**src/rtl/scan_pkg.sv**
```systemverilog
// rtl/scan_pkg.sv - shared constants and helpers for the display scan controller
package scan_pkg;

  localparam int NUM_DIGITS = 4;
  localparam int NIBBLE_W   = 4;
  localparam int SEL_W      = 2;
  localparam int DISP_W     = NUM_DIGITS * NIBBLE_W;

  // All anodes off (anodes are active-low)
  localparam logic [NUM_DIGITS-1:0] AN_OFF = 4'b1111;

  // Index of the last digit in a frame; a digit tick here closes the frame
  localparam logic [SEL_W-1:0] SEL_LAST = SEL_W'(NUM_DIGITS - 1);

  // One-hot-low anode pattern for a digit index
  function automatic logic [NUM_DIGITS-1:0] an_onehot_low(input logic [SEL_W-1:0] s);
    logic [NUM_DIGITS-1:0] w_onehot;
    w_onehot = NUM_DIGITS'(1) << s;
    return ~w_onehot;
  endfunction

endpackage

```
**src/rtl/scan_ctrl_tick_gen.sv**
```systemverilog
// rtl/scan_ctrl_tick_gen.sv - digit-period prescaler producing a one-cycle tick
module tick_gen #(
  parameter int DIV_MAX   = 99999,
  parameter int DIV_WIDTH = 17
) (
  input  logic clk,
  input  logic resetn,
  input  logic en,
  output logic tick
);

  logic [DIV_WIDTH-1:0] r_cnt;
  logic                 w_at_max;

  assign w_at_max = (r_cnt == DIV_WIDTH'(DIV_MAX));

  // Tick is derived from registered count so it lines up with the edge that wraps it
  assign tick = resetn & en & w_at_max;

  // Free-running divider that wraps at DIV_MAX and freezes while scanning is disabled
  always_ff @(posedge clk or negedge resetn) begin
    if (!resetn) begin
      r_cnt <= '0;
    end else if (en) begin
      if (w_at_max) begin
        r_cnt <= '0;
      end else begin
        r_cnt <= r_cnt + DIV_WIDTH'(1);
      end
    end
  end

endmodule

```
**src/rtl/scan_ctrl.sv**
```systemverilog
// rtl/scan_ctrl.sv - multiplexed 4-digit display scanner with tear-free value commit
module scan_ctrl
  import scan_pkg::*;
#(
  parameter int DIV_MAX   = 99999,
  parameter int DIV_WIDTH = 17
) (
  input  logic                  clk,
  input  logic                  resetn,
  input  logic                  en,
  input  logic                  load,
  input  logic [DISP_W-1:0]     din,
  input  logic                  blank_lz,
  output logic [DISP_W-1:0]     disp_val,
  output logic [SEL_W-1:0]      sel,
  output logic [NUM_DIGITS-1:0] an,
  output logic                  pending,
  output logic                  frame_tick
);

  logic                  w_tick;
  logic                  w_frame;
  logic [SEL_W-1:0]      r_sel;
  logic [DISP_W-1:0]     r_disp;
  logic [DISP_W-1:0]     r_shadow;
  logic                  r_pending;
  logic [NUM_DIGITS-1:0] w_nib_zero;
  logic [NUM_DIGITS-1:0] w_blank;
  logic                  w_tail_zero;
  logic [NUM_DIGITS-1:0] w_an;

  tick_gen #(
    .DIV_MAX   (DIV_MAX),
    .DIV_WIDTH (DIV_WIDTH)
  ) u_tick_gen (
    .clk    (clk),
    .resetn (resetn),
    .en     (en),
    .tick   (w_tick)
  );

  // The frame closes on the digit tick that leaves the last digit
  assign w_frame = w_tick & (r_sel == SEL_LAST);

  // Digit index advances once per digit period and wraps after the last digit
  always_ff @(posedge clk or negedge resetn) begin
    if (!resetn) begin
      r_sel <= '0;
    end else if (w_tick) begin
      r_sel <= r_sel + SEL_W'(1);
    end
  end

  // Stage loads in the shadow and only move them to the display word at a frame boundary;
  // a load landing on the boundary itself goes straight to the display
  always_ff @(posedge clk or negedge resetn) begin
    if (!resetn) begin
      r_disp    <= '0;
      r_shadow  <= '0;
      r_pending <= 1'b0;
    end else if (w_frame) begin
      if (load) begin
        r_disp <= din;
      end else if (r_pending) begin
        r_disp <= r_shadow;
      end
      r_pending <= 1'b0;
    end else if (load) begin
      r_shadow  <= din;
      r_pending <= 1'b1;
    end
  end

  // Leading-zero blanking: digit k is dark when it and every higher nibble are zero
  always_comb begin
    w_blank     = '0;
    w_tail_zero = 1'b1;
    for (int k = 0; k < NUM_DIGITS; k++) begin
      w_nib_zero[k] = (r_disp[k*NIBBLE_W +: NIBBLE_W] == '0);
    end
    for (int k = NUM_DIGITS - 1; k >= 1; k--) begin
      w_tail_zero = w_tail_zero & w_nib_zero[k];
      w_blank[k]  = blank_lz & w_tail_zero;
    end
  end

  // Anode decode straight from the registered index so an and sel never skew
  always_comb begin
    w_an = AN_OFF;
    if (resetn && en && !w_blank[r_sel]) begin
      w_an = an_onehot_low(r_sel);
    end
  end

  assign sel        = r_sel;
  assign an         = w_an;
  assign disp_val   = r_disp;
  assign pending    = r_pending;
  assign frame_tick = w_frame;

endmodule

```
**config.mk**
```make
export PLATFORM = ihp-sg13g2
export DESIGN_NAME = scan_ctrl
export DESIGN_NICKNAME = d
export VERILOG_FILES = /design/src/rtl/scan_pkg.sv /design/src/rtl/scan_ctrl_tick_gen.sv /design/src/rtl/scan_ctrl.sv
export SDC_FILE = /design/constraint.sdc
export NUM_CORES = 1
export LEC_CHECK = 0
export ABC_AREA = 1
export BUFFER_PORTS_ARGS = -buffer_cell sg13g2_buf_2
export CORE_ASPECT_RATIO = 0.7
export CORE_MARGIN = 22
export CORE_UTILIZATION = 50
export DETAILED_ROUTE_END_ITERATION = 7
export PLACE_DENSITY = 0.85
export SYNTH_ARGS = -nofsm -noshare
export SYNTH_HDL_FRONTEND = slang
export SYNTH_HIERARCHICAL = 1
export SYNTH_SLANG_ARGS = --single-unit
export TNS_END_PERCENT = 100
```
**constraint.sdc**
```tcl
create_clock -name clk -period 3.2 [get_ports clk]
set_input_delay 0.32 -clock clk [delete_from_list [all_inputs] [get_ports clk]]
set_output_delay 0.32 -clock clk [all_outputs]
set_load 0.03 [all_outputs]
```
# Word-level counts from Yosys, hierarchy flattened
# Cells that the tools add are included.
totals:
  regBits: 52
  inputBits: 21
  out_inout_bits: 24
  wordCells: 39
classes:
  n_addsub: 2
  order_cmp: 1
  eq_ne: 2
  shifts: 1
  muxes: 8
  n_bitwise: 10
  n_reduce_logical: 10
ops:
  columns: ["cell", "n"]
  rows:
  - ["$mux 16", 2]
  - ["$add 17x1->17 const B", 1]
  - ["$eq 17x17->1 const B", 1]
  - ["$mux 17", 1]
  - ["$logic_not 4->1", 3]
  - ["$and 1x1->1", 8]
  - ["$mux 4", 1]
  - ["$not 4->4", 1]
  - ["$reduce_and 2->1", 2]
  - ["$reduce_bool 2->1", 2]
  - ["$shl 1x2->4 const A", 1]
  - ["$lt 2x3->1 const B", 1]
  - ["$mux 1", 3]
  - ["$add 2x1->2 const B", 1]
  - ["$bmux 1 s2", 1]
  - ["$eq 2x2->1 const B", 1]
  - ["$logic_and 1x1->1", 2]
  - ["$logic_not 1->1", 1]
  - ["$not 1->1", 1]

# Depth between registers and ports, before layout
# Gate-level depths: netlist of run 1.
depth:
  ltp_word: 9
  mapped_depth: 13
  ltp_nobuf: 12

# Hierarchy
# Netlist of run 1, hierarchy kept.
by_module_without_submodules:
  columns: ["mod", "instances", "cells_each", "area_per_inst_um2", "seq_area_each_um2"]
  rows:
  - ["scan_ctrl", 1, 191, 3175.2, 1714.6]
  - ["tick_gen", 1, 86, 1442.4, 832.8]

# Worst setup path after synthesis of run 1
# Ideal clock, no wire load.
synth_path:
  kind: "reg-to-reg"
  from: "reg u_tick_gen.r_cnt[0]"
  to: "reg r_disp[6], in the netlist disp_val[6]"
  setup_time_ns: 0.121
  arrival_time_ns: 1.365
  required_ns: 3.079
  setup_slack_ns: 1.714
  stages_incl_launch_ff: 14
  n_path_buf: 1
  period_less_slack_ns: 1.486
  cell_sequence: "dfrbpq_1 nand3_1 nor2_1 inv_1 nor2_1 inv_1 nor2_1 inv_1 nor2b_1 nand2_2 a21oi_2 buf_8 nor2_2 a21oi_2"
synth_between:
  elab_chain_len: 4
synth_rtl:
  columns: ["element", "line", "source"]
  rows:
  - ["start, declared", "scan_ctrl_tick_gen.sv:12", "logic [DIV_WIDTH-1:0] r_cnt;"]
  - ["start signal, assigned", "scan_ctrl_tick_gen.sv:28", "r_cnt <= r_cnt + DIV_WIDTH'(1);"]
  - ["$eq 17x17->1", "scan_ctrl_tick_gen.sv:15", "assign w_at_max = (r_cnt == DIV_WIDTH'(DIV_MAX));"]
  - ["$and 1x1->1", "scan_ctrl_tick_gen.sv:18", "assign tick = resetn & en & w_at_max;"]
  - ["net w_tick", "scan_ctrl.sv:21", "logic w_tick;"]
  - ["$and 1x1->1", "scan_ctrl.sv:43", "assign w_frame = w_tick & (r_sel == SEL_LAST);"]
  - ["$reduce_and 2->1 (no source line)", null, null]
  - ["end signal, assigned", "scan_ctrl.sv:63", "r_disp <= din;"]
  - ["end signal, assigned", "scan_ctrl.sv:65", "r_disp <= r_shadow;"]
  - ["end, declared", "scan_ctrl.sv:24", "logic [DISP_W-1:0] r_disp;"]
# The timed path passes the listed nets, and every way through them passes these cells.
# A chain may end at the register's enable or synchronous reset.

# Final worst setup path of run 1
layout_path:
  from: "reg u_tick_gen.r_cnt[0]"
  to: "reg r_disp[1], in the netlist disp_val[1]"
# The elaborated chain is that of the path after synthesis.

==> run_results.csv, run 1 <==
group,metric,value,unit
outcome,status,"complete, no violations",
clock_network,cts_resized,0,
timing,tns,0,ps
drt,wl_metal3,3583,um
timing,clock.fmax,476.4,MHz
timing,relSlewSlack,0.9065,
drt,num_vias,1975,
synthesis,synthesis.nets,298,
clock_network,cts_buffers,9,
setup_path,worstPathMaxFanout,8,
setup_path,path_cells,"nand3_1, nor2_1, inv_1, nor2_1, inv_1, nor2_1, inv_1, nor2b_1, nand2_2, a21oi_2, buf_1, buf_1, nor2_2, a21oi_2",
power_and_ir_drop,power,1.346,mW
timing,setup_ws,1101,ps
clock_network,hold_buffers,0,
setup_path,cp_num_cells,14,
timing,rsz0062_at_grt,"no",
power_and_ir_drop,clkPwrFrac,0.181,
timing,whs,269.8,ps
setup_path,worstPathRequired,3320,ps
power_and_ir_drop,combPwrFrac,0.089,
timing,setup_viol,0,
clock_network,root_buffer,"buf_4",
setup_path,slowest_stage,"buf_1",
synthesis,ys_types,25,
drt,post_drt_wl_per_cell,23.16,um
synthesis,synth_cells,277,
synthesis,yosys_warnings,4,
setup_path,crit_type,"reg -> reg",
setup_path,arrival,2220,ps
global_routing,grt_pass1_wl,12630,um
finish,antenna_cells,0,
global_routing,grt_max_degree,9,
global_routing,grt_pass1_vias,2066,
drt,maxUsedRoutingLayer,"Metal4",
setup_path,crit_family,"simple AND/OR/NAND/NOR gates",
timing,drv_fanout,0,
finish,layout_commonest_cell,"dfrbpq_1",
setup_path,reg2regPathDepth,14,
synthesis,ys_ff_latch,52,
die,core-area,9106,um^2
power_and_ir_drop,switchingPower,0.2380,mW
finish,mostFrequentLayoutCells,"52 x dfrbpq_1, 44 x buf_2, 43 x inv_1, 37 x nor2_1, 23 x nand2_1",
synthesis,synth_area,4618,um^2
clock_network,cts.reportedPaths.clkPinSlew,50,ps
place,gp_congestion,0.4954,
drt,routed_via_density,5.725,
setup_path,startpoint,"u_tick_gen/r_cnt[0]$_DFFE_PN0P_",
die,die_x,158.9,um
die,tap_cells,0,
place,io_buffers,44,
die,fp.dieH,124.4,um
drt,ant_nets,0,
timing,final_hold_viol_count,0,
drt,drtIter0Drc,102,
die,io_pins,45,
timing,tightest_slew,234.5,ps
setup_path,timing.critical_path.buf_inv,5,
finish,fin_util,0.5700,
synthesis,ys_seq_area_frac,0.5517,
place,dp_slack,1104,ps
clock_network,clock_latency,240,ps
timing,drv_slew,0,
clock_network,max-clock-path-buffers,2,
hold_path,min_path_type,"in -> reg",
global_routing,grtUsageTotal,0.05674,
timing,skew,6.209,ps
place,post-dp-hpwl,6316,um
setup_path,critPathMaxStageDelay,260,ps
timing,post-route-period-util,0.6560,
drt,wl_metal2,4354,um
setup_path,rr_endpoint,"disp_val[1]$_DFFE_PN0P_",
clock_network,cts_setup_buffers,0,
power_and_ir_drop,p_sw_frac,0.1767,
setup_path,startpoint_type,"flop",
job,cap_violations,0,
power_and_ir_drop,p_leak,267.9,nW
die,fp-row-count,21,
power_and_ir_drop,pwr-share-seq,0.731,
clock_network,cts_tree,"built",
clock_network,h-tree-depth,3,
drt,wl_metal4,51,um
setup_path,endpoint,"disp_val[1]$_DFFE_PN0P_",
synthesis,synth_area_per_cell,16.67,um^2
finish,drive_gt1_frac,0.2522,
clock_network,cts_sinks,52,
drt,drcViolationCount,0,
setup_path,rr_startpoint,"u_tick_gen/r_cnt[0]$_DFFE_PN0P_",
finish,fin_nets,364,
setup_path,ff2ff_setup_slack,1100,ps
power_and_ir_drop,p_per_area,259.4,nW/um^2
power_and_ir_drop,vdd_drop_max,3317,uV
global_routing,antenna_found_initial,0,
drt,first_pass_iters,4,
die,initial_utilization,0.5071,
finish,area_growth,12.42,%
global_routing,grt_overflow,0,
timing,period_minus_slack,2099,ps
drt,postRouteWirelength,7989,um
power_and_ir_drop,p_int,1.108,mW
setup_path,critPathCaptureType,"flop",
die,die_area,19760,um^2
## power groups by stage
| stage | clock network, mW | logic, mW | registers, mW |
|---|---|---|---|
| finish | 0.244 | 0.119 | 0.984 |
| global route | 0.275 | 0.132 | 0.988 |
| CTS | 0.252 | 0.120 | 0.983 |
| detailed placement | 0 | 0.118 | 0.994 |
| global placement | 0 | 0.114 | 0.990 |
| floorplan | 0 | 0.0791 | 0.986 |
## cell families (layout without fill, tap and decap cells)
family | count (synthesis) | after routing | share of synthesized area
AOI/OAI and AO/OA | 57 | 57 | 0.1395
xor gates and xnor gates | 9 | 9 | 0.02829
buffers and inverters | 50 | 118 | 0.07583
DFF | 52 | 52 | 0.5517
muxes | 1 | 1 | 0.003929
and+or+nand+nor | 108 | 108 | 0.2008
## through the flow
stage	area [um^2]	std cells
finish	5191	345
global route	5191	345
CTS	5191	345
detailed placement	5039	332
global placement	5039	332
floorplan	4618	277
## layout make-up
type                       instances  area, um^2
multi-input combinational        175        1720
fill                             506        3915
sequential                        52        2547
clock buffer                       9       130.6
timing repair buffer              65       551.6
inverter                          40       219.5
clock inverter                     4       21.77
## state kept, by name, summed over array words and instances (netlist names)
| name | flops |
|---|---|
| pending | 1 |
| u_tick_gen/r_cnt | 17 |
| r_shadow | 16 |
| disp_val | 16 |
| sel | 2 |
## worst register-to-register path, stage delays in order (launching register included)
cell      delay [ps]
dfrbpq_1         240
nand3_1          120
nor2_1            80
inv_1             50
nor2_1           120
inv_1             60
nor2_1           170
inv_1            100
nor2b_1          180
nand2_2          120
a21oi_2          150
buf_1            230
buf_1            260
nor2_2            70
a21oi_2           50
## metal layers
layer | track usage | vias to the layer above
Metal1 | - | 1062
Metal2 | 0.1367 | 897
Metal3 | 0.09530 | 16
Metal4 | 0 | 0
Metal5 | 0 | -
## how the worst min path moves through the flow
stage | start | endpoint | slack, ps | depth (start not counted)
2_1_floorplan | r_shadow[10]$_DFFE_PN0P_ | r_shadow[10]$_DFFE_PN0P_ | 270 | 2
3_3_place_gp | r_shadow[10]$_DFFE_PN0P_ | r_shadow[10]$_DFFE_PN0P_ | 280 | 2
3_5_place_dp | r_shadow[11]$_DFFE_PN0P_ | r_shadow[11]$_DFFE_PN0P_ | 280 | 2
4_1_cts | din[12] | r_shadow[12]$_DFFE_PN0P_ | 260 | 3
5_1_grt | en | u_tick_gen/r_cnt[0]$_DFFE_PN0P_ | 250 | 2
6_report | din[12] | r_shadow[12]$_DFFE_PN0P_ | 270 | 3
## synthesized netlist by cell type
cell type / n / area [um^2]
nor3_2: 2 / 32.66
nor3_1: 6 / 54.43
xnor2_1: 5 / 72.58
nand4_1: 3 / 32.66
o21ai_1: 21 / 190.5
buf_1: 2 / 14.52
nor2b_2: 1 / 12.70
inv_2: 1 / 7.258
a21oi_1: 8 / 72.58
nor2_1: 37 / 268.5
dfrbpq_1: 52 / 2547
buf_2: 5 / 45.36
nand2_2: 3 / 32.66
nor2_2: 13 / 141.5
nor4_1: 2 / 21.77
nand2_1: 23 / 166.9
nand3_1: 12 / 108.9
xor2_1: 4 / 58.06
mux2_1: 1 / 18.14
nand2b_1: 1 / 9.072
nor2b_1: 5 / 45.36
inv_1: 39 / 212.3
buf_8: 3 / 70.76
a21o_1: 14 / 177.8
a21oi_2: 14 / 203.2
Note: power is estimated with default switching activity, not from simulation.
==> run 2: changes to the inputs <==
clock period = 2 ns   (was 3.2 ns; I/O delays follow)
==> run_results.csv, run 2 (synthesized netlist as in run 1, its figures left out) <==
group,metric,value,unit
job,cap_violations,0,
die,io_pins,45,
setup_path,crit_type,"reg -> reg",
finish,drive_gt1_frac,0.2486,
global_routing,antenna_found_initial,0,
timing,clock.fmax,603.4,MHz
global_routing,grt_overflow,0,
global_routing,grt_pass1_vias,2022,
global_routing,grt_max_degree,9,
drt,routed_via_density,5.680,
clock_network,hold_buffers,0,
setup_path,ff2ff_setup_slack,340,ps
drt,drtIter0Drc,70,
place,placed_cells,337,
clock_network,cts.reportedPaths.clkPinSlew,50,ps
power_and_ir_drop,p_int,1.773,mW
clock_network,clock_latency,230,ps
timing,whs,155.6,ps
die,die_x,158.9,um
finish,final.fill_count,487,
finish,antenna_cells,0,
setup_path,startpoint,"u_tick_gen/r_cnt[0]$_DFFE_PN0P_",
timing,rsz0062_at_grt,"no",
finish,fin_util,0.5740,
drt,wl_metal4,122,um
timing,setup_ws,342.7,ps
outcome,status,"complete, no violations",
power_and_ir_drop,switchingPower,0.3777,mW
place,post-dp-hpwl,6520,um
hold_path,min_path_type,"in -> reg",
clock_network,cts_setup_buffers,0,
timing,tightest_slew,246.6,ps
setup_path,endpoint,"disp_val[1]$_DFFE_PN0P_",
power_and_ir_drop,p_per_area,411.5,nW/um^2
setup_path,rr_startpoint,"u_tick_gen/r_cnt[0]$_DFFE_PN0P_",
timing,final_hold_viol_count,0,
finish,fin_area,5227,um^2
timing,drv_fanout,0,
finish,area_growth,13.20,%
setup_path,rr_endpoint,"disp_val[1]$_DFFE_PN0P_",
power_and_ir_drop,p_sw_frac,0.1756,
timing,relSlewSlack,0.9016,
timing,period_minus_slack,1657,ps
clock_network,cts_sinks,52,
power_and_ir_drop,combPwrFrac,0.087,
clock_network,h-tree-depth,3,
drt,num_vias,1988,
drt,first_pass_iters,4,
timing,drv_slew,0,
power_and_ir_drop,p_leak,270.1,nW
power_and_ir_drop,power,2.151,mW
global_routing,grt_pass1_wl,12590,um
global_routing,grtUsageTotal,0.05709,
power_and_ir_drop,pwr-share-seq,0.731,
place,dp_slack,373.5,ps
clock_network,cts_resized,0,
place,dpl_cell_area,5075,um^2
clock_network,max-clock-path-buffers,2,
finish,layout_commonest_cell,"dfrbpq_1",
power_and_ir_drop,clkPwrFrac,0.181,
clock_network,cts_tree,"built",
power_and_ir_drop,vdd_drop_max,3780,uV
drt,drcViolationCount,0,
timing,post-route-period-util,0.8287,
setup_path,startpoint_type,"flop",
drt,wl_metal3,3578,um
setup_path,arrival,1770,ps
finish,fin_nets,369,
finish,largest_reg_flops,17,
hold_path,hold_path_startpoint,"en",
die,die_area,19760,um^2
drt,ant_nets,0,
finish,regMostFlops,"u_tick_gen/r_cnt",
die,fp-row-count,21,
timing,tns,0,ps
setup_path,reg2regPathDepth,13,
place,io_buffers,44,
hold_path,min_path_cells,2,
die,fp.dieH,124.4,um
setup_path,worstPathRequired,2120,ps
drt,postRouteWirelength,8043,um
setup_path,critPathCaptureType,"flop",
timing,skew,5.512,ps
place,gp_congestion,0.5014,
die,initial_utilization,0.5071,
clock_network,root_buffer,"buf_4",
die,core-area,9106,um^2
finish,stdcell_count,350,
clock_network,cts_buffers,9,
drt,wl_metal2,4342,um
drt,post_drt_wl_per_cell,22.98,um
die,tap_cells,0,
drt,maxUsedRoutingLayer,"Metal4",
setup_path,worstPathMaxFanout,8,
finish,mostFrequentLayoutCells,"52 x dfrbpq_1, 44 x buf_2, 43 x inv_1, 37 x nor2_1, 26 x buf_1",
timing,setup_viol,0,
==> run 2: routing by layer <==
layer,global-route usage,up-vias
Metal3,0.09408,22
Metal2,0.1400,888
Metal1,-,1078
Metal5,0,-
Metal4,0,0
==> run 2: area by class of cell <==
cell class              count  area (um^2)  area share
multi-input cells         175         1720      0.3291
repair buffers             70        587.9      0.1125
clock inverters             4        21.77    0.004165
inverters                  40        219.5     0.04200
clock buffers               9        130.6     0.02499
flip-flops and latches     52         2547      0.4873
==> run 2: power by group through the flow <==
| stage | Clock, mW | Combinational [mW] | Sequential [mW] |
|---|---|---|---|
| after detailed placement | 0 | 0.189 | 1.59 |
| final | 0.389 | 0.188 | 1.57 |
| after global placement | 0 | 0.183 | 1.58 |
| after floorplan | 0 | 0.127 | 1.58 |
| after global routing | 0.428 | 0.215 | 1.58 |
| after CTS | 0.398 | 0.190 | 1.57 |
==> run 2: critical path, cell delays in order, from the launching register on <==
cell and delay (ps):
dfrbpq_1 240, nand3_1 130, nor2_1 90, inv_1 50
nor2_1 110, inv_1 50, nor2_1 80, inv_1 80
nor2b_1 100, nand2_2 90, a21oi_2 150, buf_1 240
nor2_2 70, a21oi_2 60
==> run 2: how the worst min path moves through the flow <==
stage                                       to  slack, ps
3_5_place_dp           r_shadow[3]$_DFFE_PN0P_        280
5_1_grt               r_shadow[10]$_DFFE_PN0P_        140
3_3_place_gp           r_shadow[4]$_DFFE_PN0P_        280
4_1_cts                r_shadow[9]$_DFFE_PN0P_        140
2_1_floorplan         r_shadow[10]$_DFFE_PN0P_        270
6_report       u_tick_gen/r_cnt[0]$_DFFE_PN0P_        160
